[src/rtl/icm_lookup_arbiter_if.sv]
// Requester/downstream bus bundle for icm_lookup_arbiter.
// master = arbiter view, slave = environment view (requesters plus ICM mapping table).
interface icm_lookup_arbiter_if #(
  parameter int unsigned IDX_W      = 16,
  parameter int unsigned ICM_ADDR_W = 64,
  parameter int unsigned PHY_ADDR_W = 64
);
  logic [1:0]            req_lookup_valid;
  logic [2*IDX_W-1:0]    req_lookup_head;
  logic [1:0]            req_lookup_ready;
  logic [1:0]            req_rsp_valid;
  logic [ICM_ADDR_W-1:0] req_rsp_icm_addr;
  logic [PHY_ADDR_W-1:0] req_rsp_phy_addr;
  logic [1:0]            req_rsp_ready;
  logic                  icm_mapping_lookup_valid;
  logic [IDX_W-1:0]      icm_mapping_lookup_head;
  logic                  icm_mapping_lookup_ready;
  logic                  icm_mapping_rsp_valid;
  logic [ICM_ADDR_W-1:0] icm_mapping_rsp_icm_addr;
  logic [PHY_ADDR_W-1:0] icm_mapping_rsp_phy_addr;
  logic                  icm_mapping_rsp_ready;

  modport master (
    input  req_lookup_valid, req_lookup_head, req_rsp_ready,
    input  icm_mapping_lookup_ready, icm_mapping_rsp_valid,
    input  icm_mapping_rsp_icm_addr, icm_mapping_rsp_phy_addr,
    output req_lookup_ready, req_rsp_valid, req_rsp_icm_addr, req_rsp_phy_addr,
    output icm_mapping_lookup_valid, icm_mapping_lookup_head, icm_mapping_rsp_ready
  );

  modport slave (
    output req_lookup_valid, req_lookup_head, req_rsp_ready,
    output icm_mapping_lookup_ready, icm_mapping_rsp_valid,
    output icm_mapping_rsp_icm_addr, icm_mapping_rsp_phy_addr,
    input  req_lookup_ready, req_rsp_valid, req_rsp_icm_addr, req_rsp_phy_addr,
    input  icm_mapping_lookup_valid, icm_mapping_lookup_head, icm_mapping_rsp_ready
  );
endinterface

[src/rtl/icm_lookup_arbiter.sv]
// Two-requester round-robin arbiter in front of the ICM mapping lookup; one lookup in flight.
// Optional response watchdog enabled by defining ICM_ARB_TIMEOUT_EN.
module icm_lookup_arbiter #(
  parameter int unsigned IDX_W          = 16,
  parameter int unsigned ICM_ADDR_W     = 64,
  parameter int unsigned PHY_ADDR_W     = 64,
  parameter int unsigned TIMEOUT_CYCLES = 1024
) (
  input  logic                 clk,
  input  logic                 rst,
  icm_lookup_arbiter_if.master bus,
  output logic                 busy,
  output logic                 timeout_err
);

  typedef enum logic [1:0] {IDLE, LOOKUP, WAIT_RSP} state_e;

  state_e           state_q, state_d;
  logic             owner_q, owner_d;
  logic [IDX_W-1:0] head_q, head_d;
  logic             last_q, last_d;
  logic             gnt;
  logic [IDX_W-1:0] gnt_head;
  logic             owner_rdy;
  logic             rsp_hs;
  logic             wd_expire;

  logic [ICM_ADDR_W-1:0] icm_addr;
  logic [PHY_ADDR_W-1:0] phy_addr;

  // Addresses are broadcast unconditionally; only the valid is routed to the owner.
  assign icm_addr             = bus.icm_mapping_rsp_icm_addr;
  assign phy_addr             = bus.icm_mapping_rsp_phy_addr;
  assign bus.req_rsp_icm_addr = icm_addr;
  assign bus.req_rsp_phy_addr = phy_addr;

  always_comb begin
    gnt = 1'b0;
    if (bus.req_lookup_valid == 2'b10)
      gnt = 1'b1;
    else if (bus.req_lookup_valid == 2'b11)
      gnt = ~last_q;
  end

  assign gnt_head  = gnt ? bus.req_lookup_head[IDX_W +: IDX_W]
                         : bus.req_lookup_head[0 +: IDX_W];
  assign owner_rdy = bus.req_rsp_ready[owner_q];
  assign rsp_hs    = (state_q == WAIT_RSP) && bus.icm_mapping_rsp_valid && owner_rdy;
  assign busy      = (state_q != IDLE);

`ifdef ICM_ARB_TIMEOUT_EN
  localparam int unsigned CNT_W = $clog2(TIMEOUT_CYCLES + 1);

  logic [CNT_W-1:0] wd_cnt_q;
  logic             timeout_q;

  // Expiry is detected in the cycle whose increment would reach the limit.
  assign wd_expire = (state_q == WAIT_RSP) && !rsp_hs &&
                     (wd_cnt_q == CNT_W'(TIMEOUT_CYCLES - 1));

  always_ff @(posedge clk) begin
    if (rst) begin
      wd_cnt_q  <= '0;
      timeout_q <= 1'b0;
    end else begin
      timeout_q <= wd_expire;
      if ((state_q != WAIT_RSP) || rsp_hs || wd_expire)
        wd_cnt_q <= '0;
      else
        wd_cnt_q <= wd_cnt_q + CNT_W'(1);
    end
  end

  assign timeout_err = timeout_q;
`else
  assign wd_expire   = 1'b0;
  assign timeout_err = 1'b0;
`endif

  always_ff @(posedge clk) begin
    if (rst) begin
      state_q <= IDLE;
      owner_q <= 1'b0;
      head_q  <= '0;
      last_q  <= 1'b1;
    end else begin
      state_q <= state_d;
      owner_q <= owner_d;
      head_q  <= head_d;
      last_q  <= last_d;
    end
  end

  always_comb begin
    state_d = state_q;
    owner_d = owner_q;
    head_d  = head_q;
    last_d  = last_q;
    bus.req_lookup_ready         = '0;
    bus.req_rsp_valid            = '0;
    bus.icm_mapping_lookup_valid = 1'b0;
    bus.icm_mapping_lookup_head  = '0;
    bus.icm_mapping_rsp_ready    = 1'b0;
    unique case (state_q)
      IDLE: begin
        if (|bus.req_lookup_valid) begin
          bus.req_lookup_ready[gnt] = 1'b1;
          owner_d = gnt;
          head_d  = gnt_head;
          state_d = LOOKUP;
        end
      end
      LOOKUP: begin
        bus.icm_mapping_lookup_valid = 1'b1;
        bus.icm_mapping_lookup_head  = head_q;
        if (bus.icm_mapping_lookup_ready)
          state_d = WAIT_RSP;
      end
      WAIT_RSP: begin
        bus.req_rsp_valid[owner_q] = bus.icm_mapping_rsp_valid;
        bus.icm_mapping_rsp_ready  = owner_rdy;
        if (rsp_hs || wd_expire) begin
          state_d = IDLE;
          last_d  = owner_q;
        end
      end
      default: state_d = IDLE;
    endcase
  end

endmodule

[src/flat_wrapper.sv]
// flat-port wrapper written by rule: the top's interface ports become plain ports
module icm_lookup_arbiter_flat 
#(
  parameter int unsigned IDX_W          = 16,
  parameter int unsigned ICM_ADDR_W     = 64,
  parameter int unsigned PHY_ADDR_W     = 64,
  parameter int unsigned TIMEOUT_CYCLES = 1024
)
  (clk, rst, busy, timeout_err, bus_req_lookup_valid, bus_req_lookup_head, bus_req_rsp_ready, bus_icm_mapping_lookup_ready, bus_icm_mapping_rsp_valid, bus_icm_mapping_rsp_icm_addr, bus_icm_mapping_rsp_phy_addr, bus_req_lookup_ready, bus_req_rsp_valid, bus_req_rsp_icm_addr, bus_req_rsp_phy_addr, bus_icm_mapping_lookup_valid, bus_icm_mapping_lookup_head, bus_icm_mapping_rsp_ready);
  icm_lookup_arbiter_if #(.IDX_W(IDX_W), .ICM_ADDR_W(ICM_ADDR_W), .PHY_ADDR_W(PHY_ADDR_W)) bus_i ();
  input  logic clk;
  input  logic rst;
  output logic busy;
  output logic timeout_err;
  input wire logic [$bits(bus_i.req_lookup_valid)-1:0] bus_req_lookup_valid;
  input wire logic [$bits(bus_i.req_lookup_head)-1:0] bus_req_lookup_head;
  input wire logic [$bits(bus_i.req_rsp_ready)-1:0] bus_req_rsp_ready;
  input wire logic [$bits(bus_i.icm_mapping_lookup_ready)-1:0] bus_icm_mapping_lookup_ready;
  input wire logic [$bits(bus_i.icm_mapping_rsp_valid)-1:0] bus_icm_mapping_rsp_valid;
  input wire logic [$bits(bus_i.icm_mapping_rsp_icm_addr)-1:0] bus_icm_mapping_rsp_icm_addr;
  input wire logic [$bits(bus_i.icm_mapping_rsp_phy_addr)-1:0] bus_icm_mapping_rsp_phy_addr;
  output wire logic [$bits(bus_i.req_lookup_ready)-1:0] bus_req_lookup_ready;
  output wire logic [$bits(bus_i.req_rsp_valid)-1:0] bus_req_rsp_valid;
  output wire logic [$bits(bus_i.req_rsp_icm_addr)-1:0] bus_req_rsp_icm_addr;
  output wire logic [$bits(bus_i.req_rsp_phy_addr)-1:0] bus_req_rsp_phy_addr;
  output wire logic [$bits(bus_i.icm_mapping_lookup_valid)-1:0] bus_icm_mapping_lookup_valid;
  output wire logic [$bits(bus_i.icm_mapping_lookup_head)-1:0] bus_icm_mapping_lookup_head;
  output wire logic [$bits(bus_i.icm_mapping_rsp_ready)-1:0] bus_icm_mapping_rsp_ready;
  assign bus_i.req_lookup_valid = bus_req_lookup_valid;
  assign bus_i.req_lookup_head = bus_req_lookup_head;
  assign bus_i.req_rsp_ready = bus_req_rsp_ready;
  assign bus_i.icm_mapping_lookup_ready = bus_icm_mapping_lookup_ready;
  assign bus_i.icm_mapping_rsp_valid = bus_icm_mapping_rsp_valid;
  assign bus_i.icm_mapping_rsp_icm_addr = bus_icm_mapping_rsp_icm_addr;
  assign bus_i.icm_mapping_rsp_phy_addr = bus_icm_mapping_rsp_phy_addr;
  assign bus_req_lookup_ready = bus_i.req_lookup_ready;
  assign bus_req_rsp_valid = bus_i.req_rsp_valid;
  assign bus_req_rsp_icm_addr = bus_i.req_rsp_icm_addr;
  assign bus_req_rsp_phy_addr = bus_i.req_rsp_phy_addr;
  assign bus_icm_mapping_lookup_valid = bus_i.icm_mapping_lookup_valid;
  assign bus_icm_mapping_lookup_head = bus_i.icm_mapping_lookup_head;
  assign bus_icm_mapping_rsp_ready = bus_i.icm_mapping_rsp_ready;
  icm_lookup_arbiter #(.IDX_W(IDX_W), .ICM_ADDR_W(ICM_ADDR_W), .PHY_ADDR_W(PHY_ADDR_W), .TIMEOUT_CYCLES(TIMEOUT_CYCLES)) u_core (.clk(clk), .rst(rst), .bus(bus_i), .busy(busy), .timeout_err(timeout_err));
endmodule
[config.mk]
export PLATFORM = asap7
export DESIGN_NAME = icm_lookup_arbiter_flat
export DESIGN_NICKNAME = d
export VERILOG_FILES = /design/src/rtl/icm_lookup_arbiter_if.sv /design/src/rtl/icm_lookup_arbiter.sv /design/src/flat_wrapper.sv
export SDC_FILE = /design/constraint.sdc
export NUM_CORES = 1
export LEC_CHECK = 0
export BUFFER_PORTS_ARGS = -buffer_cell BUFx2_ASAP7_75t_R
export CORE_ASPECT_RATIO = 0.75
export CORE_MARGIN = 1
export CORE_UTILIZATION = 34
export CORNER = TC
export DETAILED_ROUTE_END_ITERATION = 10
export GPL_ROUTABILITY_DRIVEN = 1
export GPL_TIMING_DRIVEN = 0
export PLACE_DENSITY = 0.89
export SYNTH_ARGS = -nofsm -noshare
export SYNTH_HDL_FRONTEND = slang
export SYNTH_SLANG_ARGS = --single-unit
[constraint.sdc]
# times in ps, capacitances in fF
create_clock -name clk -period 507 [get_ports clk]
set_input_delay 101.4 -clock clk [delete_from_list [all_inputs] [get_ports clk]]
set_output_delay 101.4 -clock clk [all_outputs]
set_load 5 [all_outputs]
# [Word level (Yosys, flattened, before mapping)]
# Index checks and enable logic that the tools add are counted.
[classes] n_mux=19 n_eq_ne=7 magnitude_cmp=4 bitwise=2 reduce_logical=10
[ops] op="$mux 16" n=2
[ops] op="$mux 2" n=6
[ops] op="$mux 1" n=8
[ops] op="$eq 2x2->1 const B" n=3
[ops] op="$pmux 2 s3" n=1
[ops] op="$logic_and 1x1->1" n=4
[ops] op="$lt 1x2->1 const B" n=2
[ops] op="$ne 2x1->1 const B" n=2
[ops] op="$reduce_and 2->1" n=2
[ops] op="$reduce_and 3->1" n=1
[ops] op="$and 2x2->2" n=1
[ops] op="$demux 1 s1" n=2
[ops] op="$eq 2x1->1 const B" n=1
[ops] op="$ge 1x1->1 const B" n=2
[ops] op="$logic_not 2->1" n=1
[ops] op="$ne 2x2->1 const B" n=1
[ops] op="$reduce_bool 2->1" n=1
[ops] op="$reduce_or 2->1" n=1
[ops] op="$not 1->1" n=1
[totals] register_bits=20 wordCells=46

# [Longest topological paths before layout]
# Gate-level depths: netlist of run 1.
[logic_depth] ltp_word=9 mapped_depth=6 ltp_nobuf=5

# [Worst setup path after synthesis of run 1]
# Ideal clock, no wire load.
[synth_path] kind="input port to output port" start="input port bus_req_lookup_valid[0]" end="output port bus_req_lookup_ready[1]" required_time_ps=405.6 t_arrival_ps=183.6 cell_stages=4 path_slack_ps=222.0 cell_sequence="INVx1 OA211x2 BUFx6f BUFx12f"
[synth_via] elab_chain_len=9
[synth_rtl] element="from (decl)" line_no="flat_wrapper.sv:15" text="input wire logic [$bits(bus_i.req_lookup_valid)-1:0] bus_req_lookup_valid;"
[synth_rtl] element="$eq 2x2->1" line_no="icm_lookup_arbiter.sv:41" text="else if (bus.req_lookup_valid == 2'b11)"
[synth_rtl] element="$mux 1" line_no="icm_lookup_arbiter.sv:41"
[synth_rtl] element="$mux 1" line_no="icm_lookup_arbiter.sv:39" text="if (bus.req_lookup_valid == 2'b10)"
[synth_rtl] element="$lt 1x2->1 (not written as such) / $ge 1x1->1 (equally long branches)" line_no="icm_lookup_arbiter.sv:107" text="bus.req_lookup_ready[gnt] = 1'b1;"
[synth_rtl] element="$logic_and 1x1->1 (not written as such)" line_no="icm_lookup_arbiter.sv:107"
[synth_rtl] element="$mux 1 (not written as such)" line_no="icm_lookup_arbiter.sv:107"
[synth_rtl] element="$demux 1 s1" line_no="icm_lookup_arbiter.sv:107"
[synth_rtl] element="$mux 2 (*)" line_no="icm_lookup_arbiter.sv:106" text="if (|bus.req_lookup_valid) begin"
[synth_rtl] element="$mux 2 (*)" line_no="icm_lookup_arbiter.sv:104" text="unique case (state_q)"
[synth_rtl] element="to (decl)" line_no="flat_wrapper.sv:22" text="output wire logic [$bits(bus_i.req_lookup_ready)-1:0] bus_req_lookup_ready;"
# Every way passes the cells marked *; elsewhere a longest branch is shown, timed or not.

# [Final worst setup path of run 1]
[layout_path] start="register u_core.state_q[0]" end="output port bus_icm_mapping_lookup_head[0]"
[layout_via] elab_chain_len=2
[layout_rtl] element="from (decl)" line_no="icm_lookup_arbiter.sv:18" text="state_e state_q, state_d;"
[layout_rtl] element="from (signal assigned)" line_no="icm_lookup_arbiter.sv:87" text="state_q <= state_d;"
[layout_rtl] element="$eq 2x1->1" line_no="icm_lookup_arbiter.sv:104"
[layout_rtl] element="$mux 16" line_no="icm_lookup_arbiter.sv:104"
[layout_rtl] element="to (decl)" line_no="flat_wrapper.sv:27" text="output wire logic [$bits(bus_i.icm_mapping_lookup_head)-1:0] bus_icm_mapping_lookup_head;"
# Every way passes these cells.

==> results of run 1 <==
cells in the mapped netlist (all sizes together):
cell type	count	area share, %
TIELO	1	0.17
AND3	20	6.8
OAI21	1	0.46
NAND2	1	0.34
INV	23	4.1
OA21	2	0.80
AO21	2	0.68
NOR2	2	0.68
OA211	1	0.46
OR4	1	0.40
AOI21	1	0.46
AND2	21	9.2
BUF	137	40
AO222	16	11
DFFHQN	20	23
AOI211	2	1.4
layer usage:
| layer | vias up | track usage [%] | routed length, um |
|---|---|---|---|
| M7 | - | 0 | 0 |
| M6 | 0 | 0 | 0 |
| M5 | 2 | 7.756 | 167 |
| M4 | 210 | 8.330 | 173 |
| M3 | 375 | 15.50 | 356 |
| M2 | 1277 | 17.64 | 309 |
| M1 | 1076 | - | - |
flip-flops by register name, summed over array words and instances, names as in the netlist:
signal          flops
u_core.state_q      2
u_core.owner_q      1
u_core.last_q       1
u_core.head_q      16
stage by stage:
step	cells	hold slack, ps
3_5_place_dp	495	86.78
3_3_place_gp	495	85.48
5_1_grt	499	61.04
6_report	499	62.47
2_1_floorplan	251	82.15
4_1_cts	499	62.12
path summary, 6_finish.rpt:
path                            slack, ps                           start                              to  depth (start not counted)
worst max-delay path                  132  u_core.state_q[0]$_SDFFE_PP0P_  bus_icm_mapping_lookup_head[0]                          4
worst min-delay path                   62                             rst  u_core.state_q[0]$_SDFFE_PP0P_                          2
worst max register to register        259  u_core.state_q[0]$_SDFFE_PP0P_  u_core.head_q[14]$_SDFFE_PP0P_                          6
worst min register to register         86   u_core.head_q[4]$_SDFFE_PP0P_   u_core.head_q[4]$_SDFFE_PP0P_                          3
cell families (layout without fill, tap and decap cells):
kind of cell    count (synthesis)  after routing  synth area share [%]
other cells                     1              1                0.1708
simple gates                   45             45                 17.48
flops                          20             20                 22.78
compound gates                 25             25                 15.15
buf+inv                       160            354                 44.42
power breakdown:
| group | internal, mW | switching, mW | total (mW) |
|---|---|---|---|
| logic | 0.0491 | 0.0591 | 0.108 |
| clock network | 0.00698 | 0.0149 | 0.0219 |
| registers | 0.0520 | 0.00155 | 0.0535 |
cells in the final DEF (no fill, tap or decap), drive strengths merged:
cell    count
OA211       1
OAI21       1
AND2       21
OA21        2
TIELO       1
AND3       20
AO222      16
AOI21       1
NAND2       1
AO21        2
OR4         1
INV        24
AOI211      2
NOR2        2
DFFHQN     20
BUF       330
worst max-delay path, delay by kind of cell, from the launching register on:
kind,cells,cell delay (ps)
flip-flops,1,69
buffers and inverters,3,124
AND/OR/NAND/NOR,1,31
layout make-up:
class,count,area [um2],share of cell area (%)
flip-flops and latches,20,5.832,14.11
tie cells,1,0.04374,0.1059
clock inverters,1,0.07290,0.1764
repair buffers,190,13.85,33.52
well taps,54,1.575,3.811
clock buffers,3,0.2187,0.5293
inverters,23,1.050,2.541
multi-input cells,70,8.354,20.22
plain buffers,137,10.32,24.98
==> results by group, run 1 <==
Synth
  – Mapped Nets: between 400 and 500
  – FF+latch count, synth: 20
  – Synth Area per Inst: slightly above 0.1 um2
  – Post-Syn Instances: 251
  – Distinct cells, synth: 20
  – Synth Warn #: 1
  – Synth Cell Area: about 26 um2
  – Seq/Total Area, Yosys: between 20% and 30%

Setup path
  – Critical Path, Cell by Cell: INVx1 > BUFx2 > AND3x1 > BUFx2
  – CP max FO: 10
  – Required @ worst endpoint: 406 ps
  – Worst path arrival time: 273 ps
  – CP max stage delay: slightly below 70 ps
  – Startpoint Class: flip-flop
  – Most frequent CP cell: BUFx2
  – CP Capture Type: output pin
  – Crit-path slowest cell: DFFHQNx1
  – CP Class: flip-flop to output pin

Routing
  – Avg WL per Cell: approximately 2.0 um
  – Final WL: about 1000 um
  – Routed vias: 2,940
  – First-iteration detailed-routing DRC count: 66
  – Vias per inst: 5.892
  – 1st-pass router iterations: 3
  – Post-DRT Antenna Nets: 0
  – # DRC: 0

STA
  – Fin crit period: 374.5 ps
  – Final Skew: 3.916 ps
  – Setup ws final: 132.5 ps
  – Final setup fails: 0
  – Period utilisation layout: 73.87%
  – Hold Violations, Final: 0
  – Fmax: 2670 MHz
  – RSZ-0062 raised after global routing: false
  – Setup_tns: 0 ps
  – Slew margin rel.: 71.64%
  – Worst slew pin tran: 90.77 ps
  – Slew Viols, Final: 0

Power
  – P_leak: 38.09 nW
  – Power Dens Cells: 4445 mW/mm2
  – Maximum VDD drop: ~1.5 mV
  – Power Total: 0.1837 mW

Floorplan
  – Die area: roughly 110 um2
  – Row count: 27
  – Core area: roughly 73 um2
  – Die X: approximately 12 um
  – Die H: 9.515 um
  – Starting Density: between 30% and 40%
  – Io pins: 320

Placed design
  – Dpl ws: 159.3 ps
  – Placed instance area: 41.03 um2
  – Dpl hpwl: 920.3 um
  – Port Buffers: 190
  – Routability congestion estimate from global placement: 0.5525

GRT
  – Largest net degree at the start of global routing: 13
  – Number of global-route vias before repair: 3,094
  – First-pass GRT wire length: between 1000 and 1500 um
  – GR Overflow Total: 0
  – GR Util All Layers: 9.791%

Final layout
  – Final design utilization: ~57%
  – Share of layout cells above drive strength 1: 83.60%
  – Synth-to-layout area growth: 61.39%
  – Inserted Diodes: 0
  – Final instance area: 41.32 um2
  – Fillcell total: 381
  – Net count, final: 614

Clock tree
  – Clock-pin slew on the worst setup and hold paths: 36 ps
  – Hold buffers post-CTS: 0
  – CTS Buffer Depth: 2
  – Clock root buffer: BUFx2
  – # clock sinks: 20
  – CTS Buf Count: 3
  – Clock Latency Late Sink: 47 ps
  – CTS tree: built
  – H-tree levels: 1
  – Post CTS Setup Buffer Count: 0
  – CTS resizes: 0

Status
  – Status: complete, no violations

Flow run
  – Max-cap violations: 0

Hold path
  – Hold crit path type: input pin to flip-flop
Note: power is estimated with default switching activity, not from simulation.
==> inputs of run 2 (changes only) <==
CORE_UTILIZATION = 28   (was 34)
PLACE_DENSITY = 0.79   (was 0.89)
clock period = 335 ps   (was 507 ps; I/O delays follow)
==> run 2 against run 1 <==
Sequential power increased by 52%. Via count decreased by 1.1%. Worst hold slack got worse by 35 ps. Clock power increased by 100%. Critical endpoint is now bus_req_lookup_ready[1]. Largest power group unchanged.
==> results by group, run 2 (synthesized netlist as in run 1, its figures left out) <==
Flow run
  – Max-cap violations: 0

GRT
  – First-pass GRT wire length: 1494 um
  – Largest net degree at the start of global routing: 12
  – GR Util All Layers: around 8.8%
  – GR Overflow Total: 0
  – Number of global-route vias before repair: roughly 3,100

Power
  – P_leak: 38.60 nW
  – Maximum VDD drop: roughly 3 mV
  – Power Dens Cells: ~6900 mW/mm2

STA
  – Setup_tns: 0 ps
  – RSZ-0062 raised after global routing: true
  – Fin crit period: about 330 ps
  – Final Skew: 2.637 ps
  – Final setup fails: 0
  – Fmax: 3066 MHz
  – Hold Violations, Final: 0
  – Slew Viols, Final: 0
  – Worst slew pin tran: 65.51 ps
  – Worst hold slack: 27.27 ps
  – Setup ws final: 8.827 ps
  – Period utilisation layout: between 90% and 100%
  – Slew margin rel.: 79.53%

Setup path
  – Required @ worst endpoint: 268 ps
  – CP Capture Type: output pin
  – CP max FO: 10
  – Startpoint Class: flip-flop
  – CP max stage delay: 67 ps
  – Worst path arrival time: 259 ps
  – CP Class: flip-flop to output pin
  – Critical Path, Cell by Cell: AND2x4 > OA211x2 > BUFx6f > BUFx12f > BUFx3
  – Crit-path slowest cell: DFFHQNx1

Final layout
  – Synth-to-layout area growth: 63.39%
  – Max FFs per register: 16
  – Net count, final: around 620
  – Final instance area: 41.83 um2
  – Reg with most FFs: u_core.head_q
  – Inserted Diodes: 0
  – Most frequent cells in the layout: 323 x BUFx2, 21 x INVx1, 20 x AND3x1, 20 x DFFHQNx1, 16 x AO222x2
  – Share of layout cells above drive strength 1: a little over four fifths
  – Largest regs: u_core.head_q: 16 flops, u_core.state_q: 2 flops
  – Final Non-Filler Cells: between 500 and 600
  – Commonest non-fill, non-tap cell in the layout: BUFx2

Routing
  – First-iteration detailed-routing DRC count: 39
  – # DRC: 0
  – M4 wire len: 189 um
  – Avg WL per Cell: 2.012 um
  – Routed vias: 2,907
  – Final WL: just over 1000 um
  – WL M3: approximately 370 um
  – Wl on M2: 305 um
  – Post-DRT Antenna Nets: 0
  – Vias per inst: ~5.7
  – 1st-pass router iterations: 4

Clock tree
  – CTS tree: built
  – Clock-pin slew on the worst setup and hold paths: 23 ps
  – Hold buffers post-CTS: 0
  – H-tree levels: 1
  – CTS Buffer Depth: 2
  – CTS Buf Count: 3
  – Clock Latency Late Sink: 52 ps
  – Clock root buffer: BUFx4
  – # clock sinks: 20

Placed design
  – Port Buffers: between 150 and 200
  – Dpl ws: 49.99 ps
  – Placed instance area: ~40 um2
  – Routability congestion estimate from global placement: 0.5488
  – Dpl hpwl: slightly above 900 um
  – Placed Cells: 501

Floorplan
  – Starting Density: 28.83%
  – Core area: around 89 um2
  – Io pins: 320
  – Row count: 30
  – Die area: 134.1 um2
  – Die X: 13.04 um
  – Die H: just over 10 um

Status
  – Status: complete, no violations

Hold path
  – Hold crit path type: input pin to flip-flop
## run 2: repair_timing
action / 4_1_cts / 5_1_grt
pin swaps: 1 / 1
setup endpoints to repair: 11 / 2
setup buffers: 1 / 1
hold endpoints to repair: 0 / 0
gates resized for setup: 1 / 1
## run 2: critical path, delay by kind of cell (launching register included)
kind            cells  cell delay (ps)
flops               1               67
compound gates      1               37
simple gates        1               30
buf+inv             3               68
## run 2: final cells by class
type | instances | area (um2)
Multi-Input combinational cell | 70 | 8.354
Tap cell | 60 | 1.750
Inverter | 23 | 1.064
Buffer | 137 | 10.32
Tie cell | 1 | 0.04374
Sequential cell | 20 | 5.832
Clock buffer | 4 | 0.4228
Timing Repair Buffer | 192 | 14.04
Fill cell | 494 | 46.96
## run 2: path summary, 6_finish.rpt
check	from	end	slack [ps]	cells past startpoint
worst max-delay path	u_core.state_q[0]$_SDFFE_PP0P_	bus_req_lookup_ready[1]	9	5
worst min-delay path	rst	u_core.state_q[0]$_SDFFE_PP0P_	27	2
worst max register to register	u_core.state_q[0]$_SDFFE_PP0P_	u_core.head_q[12]$_SDFFE_PP0P_	79	6
worst min register to register	u_core.head_q[4]$_SDFFE_PP0P_	u_core.head_q[4]$_SDFFE_PP0P_	88	3
## run 2: power breakdown
group,total [mW],internal [mW],switching [mW]
logic,0.165,0.0756,0.0898
clock network,0.0438,0.0217,0.0221
registers,0.0813,0.0788,0.00243
total,0.290,0.176,0.114
## run 2: per-layer routing
layer  vias to the layer above  part of all wire [%]  global-route usage (%)
M7                           -                     0                       0
M6                           0                     0                       0
M2                        1251                    30                   16.12
M5                           0                    16                   7.093
M1                        1080                     -                       -
M3                         372                    36                   13.93
M4                         204                    19                   6.975
## run 2: per-stage QoR
stage | util [%] | power, mW
CTS | 47.00 | 0.2925
global route | 47.11 | 0.3000
finish | 47.11 | 0.2904
floorplan | - | 0.2026
global placement | 46.40 | 0.2480
detailed placement | 46.40 | 0.2491
==> inputs of run 3 (changes only) <==
PLACE_DENSITY = 0.75   (was 0.79)
SETUP_SLACK_MARGIN = 50.0   (was default)
==> run 3 against run 2 <==
Final cell count grew 3.0%. Combinational power grew 9%. Wire length grew 0.78%. Flip-flop and latch count is the same. Global-route usage shrank 0.18 points. Register-to-register slack lost 6 ps. Count of clock-buffer cells in the layout is the same. Cell area grew 7.1%. Fmax grew 5.7%. Critical path depth is the same. Utilization grew 3.3 points. Worst hold slack lost 1.0 ps. Largest cell class unchanged.
==> results by group, run 3 (synthesized netlist as in run 1, its figures left out) <==
Final layout
  – Share of layout cells above drive strength 1: 85.06%
  – Commonest non-fill, non-tap cell in the layout: BUFx2
  – Max FFs per register: 16
  – Largest regs: u_core.head_q: 16 flops, u_core.state_q: 2 flops
  – Inserted Diodes: 0
  – Reg with most FFs: u_core.head_q
  – Net count, final: 631
  – Most frequent cells in the layout: 300 x BUFx2, 29 x BUFx3, 20 x INVx1, 20 x DFFHQNx1, 19 x AND3x1
  – Final Non-Filler Cells: 522
  – Synth-to-layout area growth: 75.00%

STA
  – Worst hold slack: 26.26 ps
  – Worst slew pin tran: just under 70 ps
  – Hold Violations, Final: 0
  – Period utilisation layout: between 90 and 100%
  – RSZ-0062 raised after global routing: true
  – Final setup fails: 0
  – Fmax: 3241 MHz
  – Final Skew: 2.623 ps
  – Fin crit period: ~300 ps
  – Setup ws final: 26.48 ps
  – Slew margin rel.: between 70% and 80%
  – Setup_tns: 0 ps
  – Slew Viols, Final: 0

Clock tree
  – Clock-pin slew on the worst setup and hold paths: 23 ps
  – Clock root buffer: BUFx4
  – # clock sinks: 20
  – Clock Latency Late Sink: 53 ps
  – CTS Buffer Depth: 2
  – CTS tree: built
  – Hold buffers post-CTS: 0
  – H-tree levels: 1
  – CTS Buf Count: 3

Routing
  – WL M3: between 300 and 400 um
  – First-iteration detailed-routing DRC count: 43
  – Final WL: 1028 um
  – Routed vias: 2,965
  – Vias per inst: 5.680
  – 1st-pass router iterations: 4
  – # DRC: 0
  – M4 wire len: approximately 180 um
  – Wl on M2: 340 um
  – Avg WL per Cell: 1.969 um
  – Post-DRT Antenna Nets: 0

Hold path
  – Hold crit path type: input pin to flip-flop

Floorplan
  – Row count: 30
  – Io pins: 320
  – Core area: 88.79 um2
  – Starting Density: 28.83%
  – Die H: roughly 10 um
  – Die X: 13.04 um
  – Die area: approximately 130 um2

GRT
  – Number of global-route vias before repair: 3,059
  – GR Util All Layers: between 8 and 9%
  – First-pass GRT wire length: 1471 um
  – GR Overflow Total: 0
  – Largest net degree at the start of global routing: 12

Power
  – P_leak: 45.36 nW
  – Maximum VDD drop: 2.732 mV
  – Sw Pwr: ~0.12 mW
  – Total internal power: 0.1878 mW
  – Power Dens Cells: 6833 mW/mm2
  – Net Sw Frac: about two fifths
  – Flop pwr share: 26.6%
  – Comb power frac: between 50% and 60%
  – Clk pwr share: 14.5%
  – Power Total: 0.3061 mW

Status
  – Status: complete, no violations

Setup path
  – CP max FO: 3
  – Startpoint Class: flip-flop
  – Critical Path, Cell by Cell: AND2x4 > OA211x2 > BUFx6f > BUFx12f > BUFx12f
  – CP Capture Type: output pin
  – Required @ worst endpoint: 268 ps
  – Most frequent CP cell: BUFx12f
  – Crit-path slowest cell: DFFHQNx1
  – Critical path buffers and inverters: 3
  – CP Class: flip-flop to output pin
  – Crit-path leading delay family: flip-flops
  – CP max stage delay: 67 ps
  – Worst path arrival time: 242 ps

Placed design
  – Placed Cells: 501
  – Dpl hpwl: 878.9 um
  – Port Buffers: between 150 and 200
  – Routability congestion estimate from global placement: 0.5563
  – Dpl ws: 50.66 ps

Flow run
  – Max-cap violations: 0
[run 3: cell count changes in the layout (fill, tap and decap cells not counted), moves of 2 or more]
cell / before / now
AND2x2: 12 / 10
AND2x4: 9 / 11
BUFx12f: 1 / 4
BUFx2: 323 / 300
BUFx3: 3 / 29
BUFx6f: 2 / 10
[run 3: per-layer routing]
layer	track usage, %	part of all wire [%]
M6	0	0
M5	6.972	15
M7	0	0
M3	13.47	35
M4	6.341	17
M2	16.41	33
[run 3: area by class of cell]
type	count	area, um2
buffer	137	10.66
tap	60	1.750
sequential	20	5.832
multi-input combinational	70	8.646
tie	1	0.04374
inverter	23	1.094
timing repair buffer	207	16.36
clock buffer	4	0.4228
fill	488	43.99
[run 3: through the flow]
stage	cell area (um2)	util, %
after detailed placement	41.20	46.40
after floorplan	25.60	-
after CTS	43.67	49.18
final	44.80	50.46
after global placement	41.20	46.40
after global routing	44.80	50.46
[run 3: power groups by stage]
stage | combinational [mW] | sequential, mW | clock (mW)
2_1_floorplan | 0.119 | 0.0839 | 0
3_3_place_gp | 0.164 | 0.0841 | 0
3_5_place_dp | 0.165 | 0.0841 | 0
4_1_cts | 0.175 | 0.0814 | 0.0461
5_1_grt | 0.187 | 0.0816 | 0.0478
6_report | 0.180 | 0.0814 | 0.0443
[run 3: repair_timing]
| item | in CTS | in global routing |
|---|---|---|
| pin swaps | 4 | 5 |
| endpoints found under the setup margin | 22 | 22 |
| setup buffers | 11 | 3 |
| hold endpoints to repair | 0 | 0 |
| gates cloned | 0 | 3 |
| resized for setup | 38 | 20 |
[run 3: final timing paths]
kind | start | end | slack, ps | cells after the start
min reg2reg | u_core.head_q[4]$_SDFFE_PP0P_ | u_core.head_q[4]$_SDFFE_PP0P_ | 88 | 3
max reg2reg | u_core.state_q[0]$_SDFFE_PP0P_ | u_core.head_q[0]$_SDFFE_PP0P_ | 73 | 7
max | u_core.state_q[0]$_SDFFE_PP0P_ | bus_req_lookup_ready[1] | 26 | 5
min | rst | u_core.state_q[0]$_SDFFE_PP0P_ | 26 | 2
[run 3: worst register-to-register path: stages (launching register included)]
cell,delay (ps)
DFFHQNx1,67
AND2x4,29
OA211x2,36
BUFx6f,19
BUFx12f,17
BUFx3,25
AO222x2,48
AND2x4,19
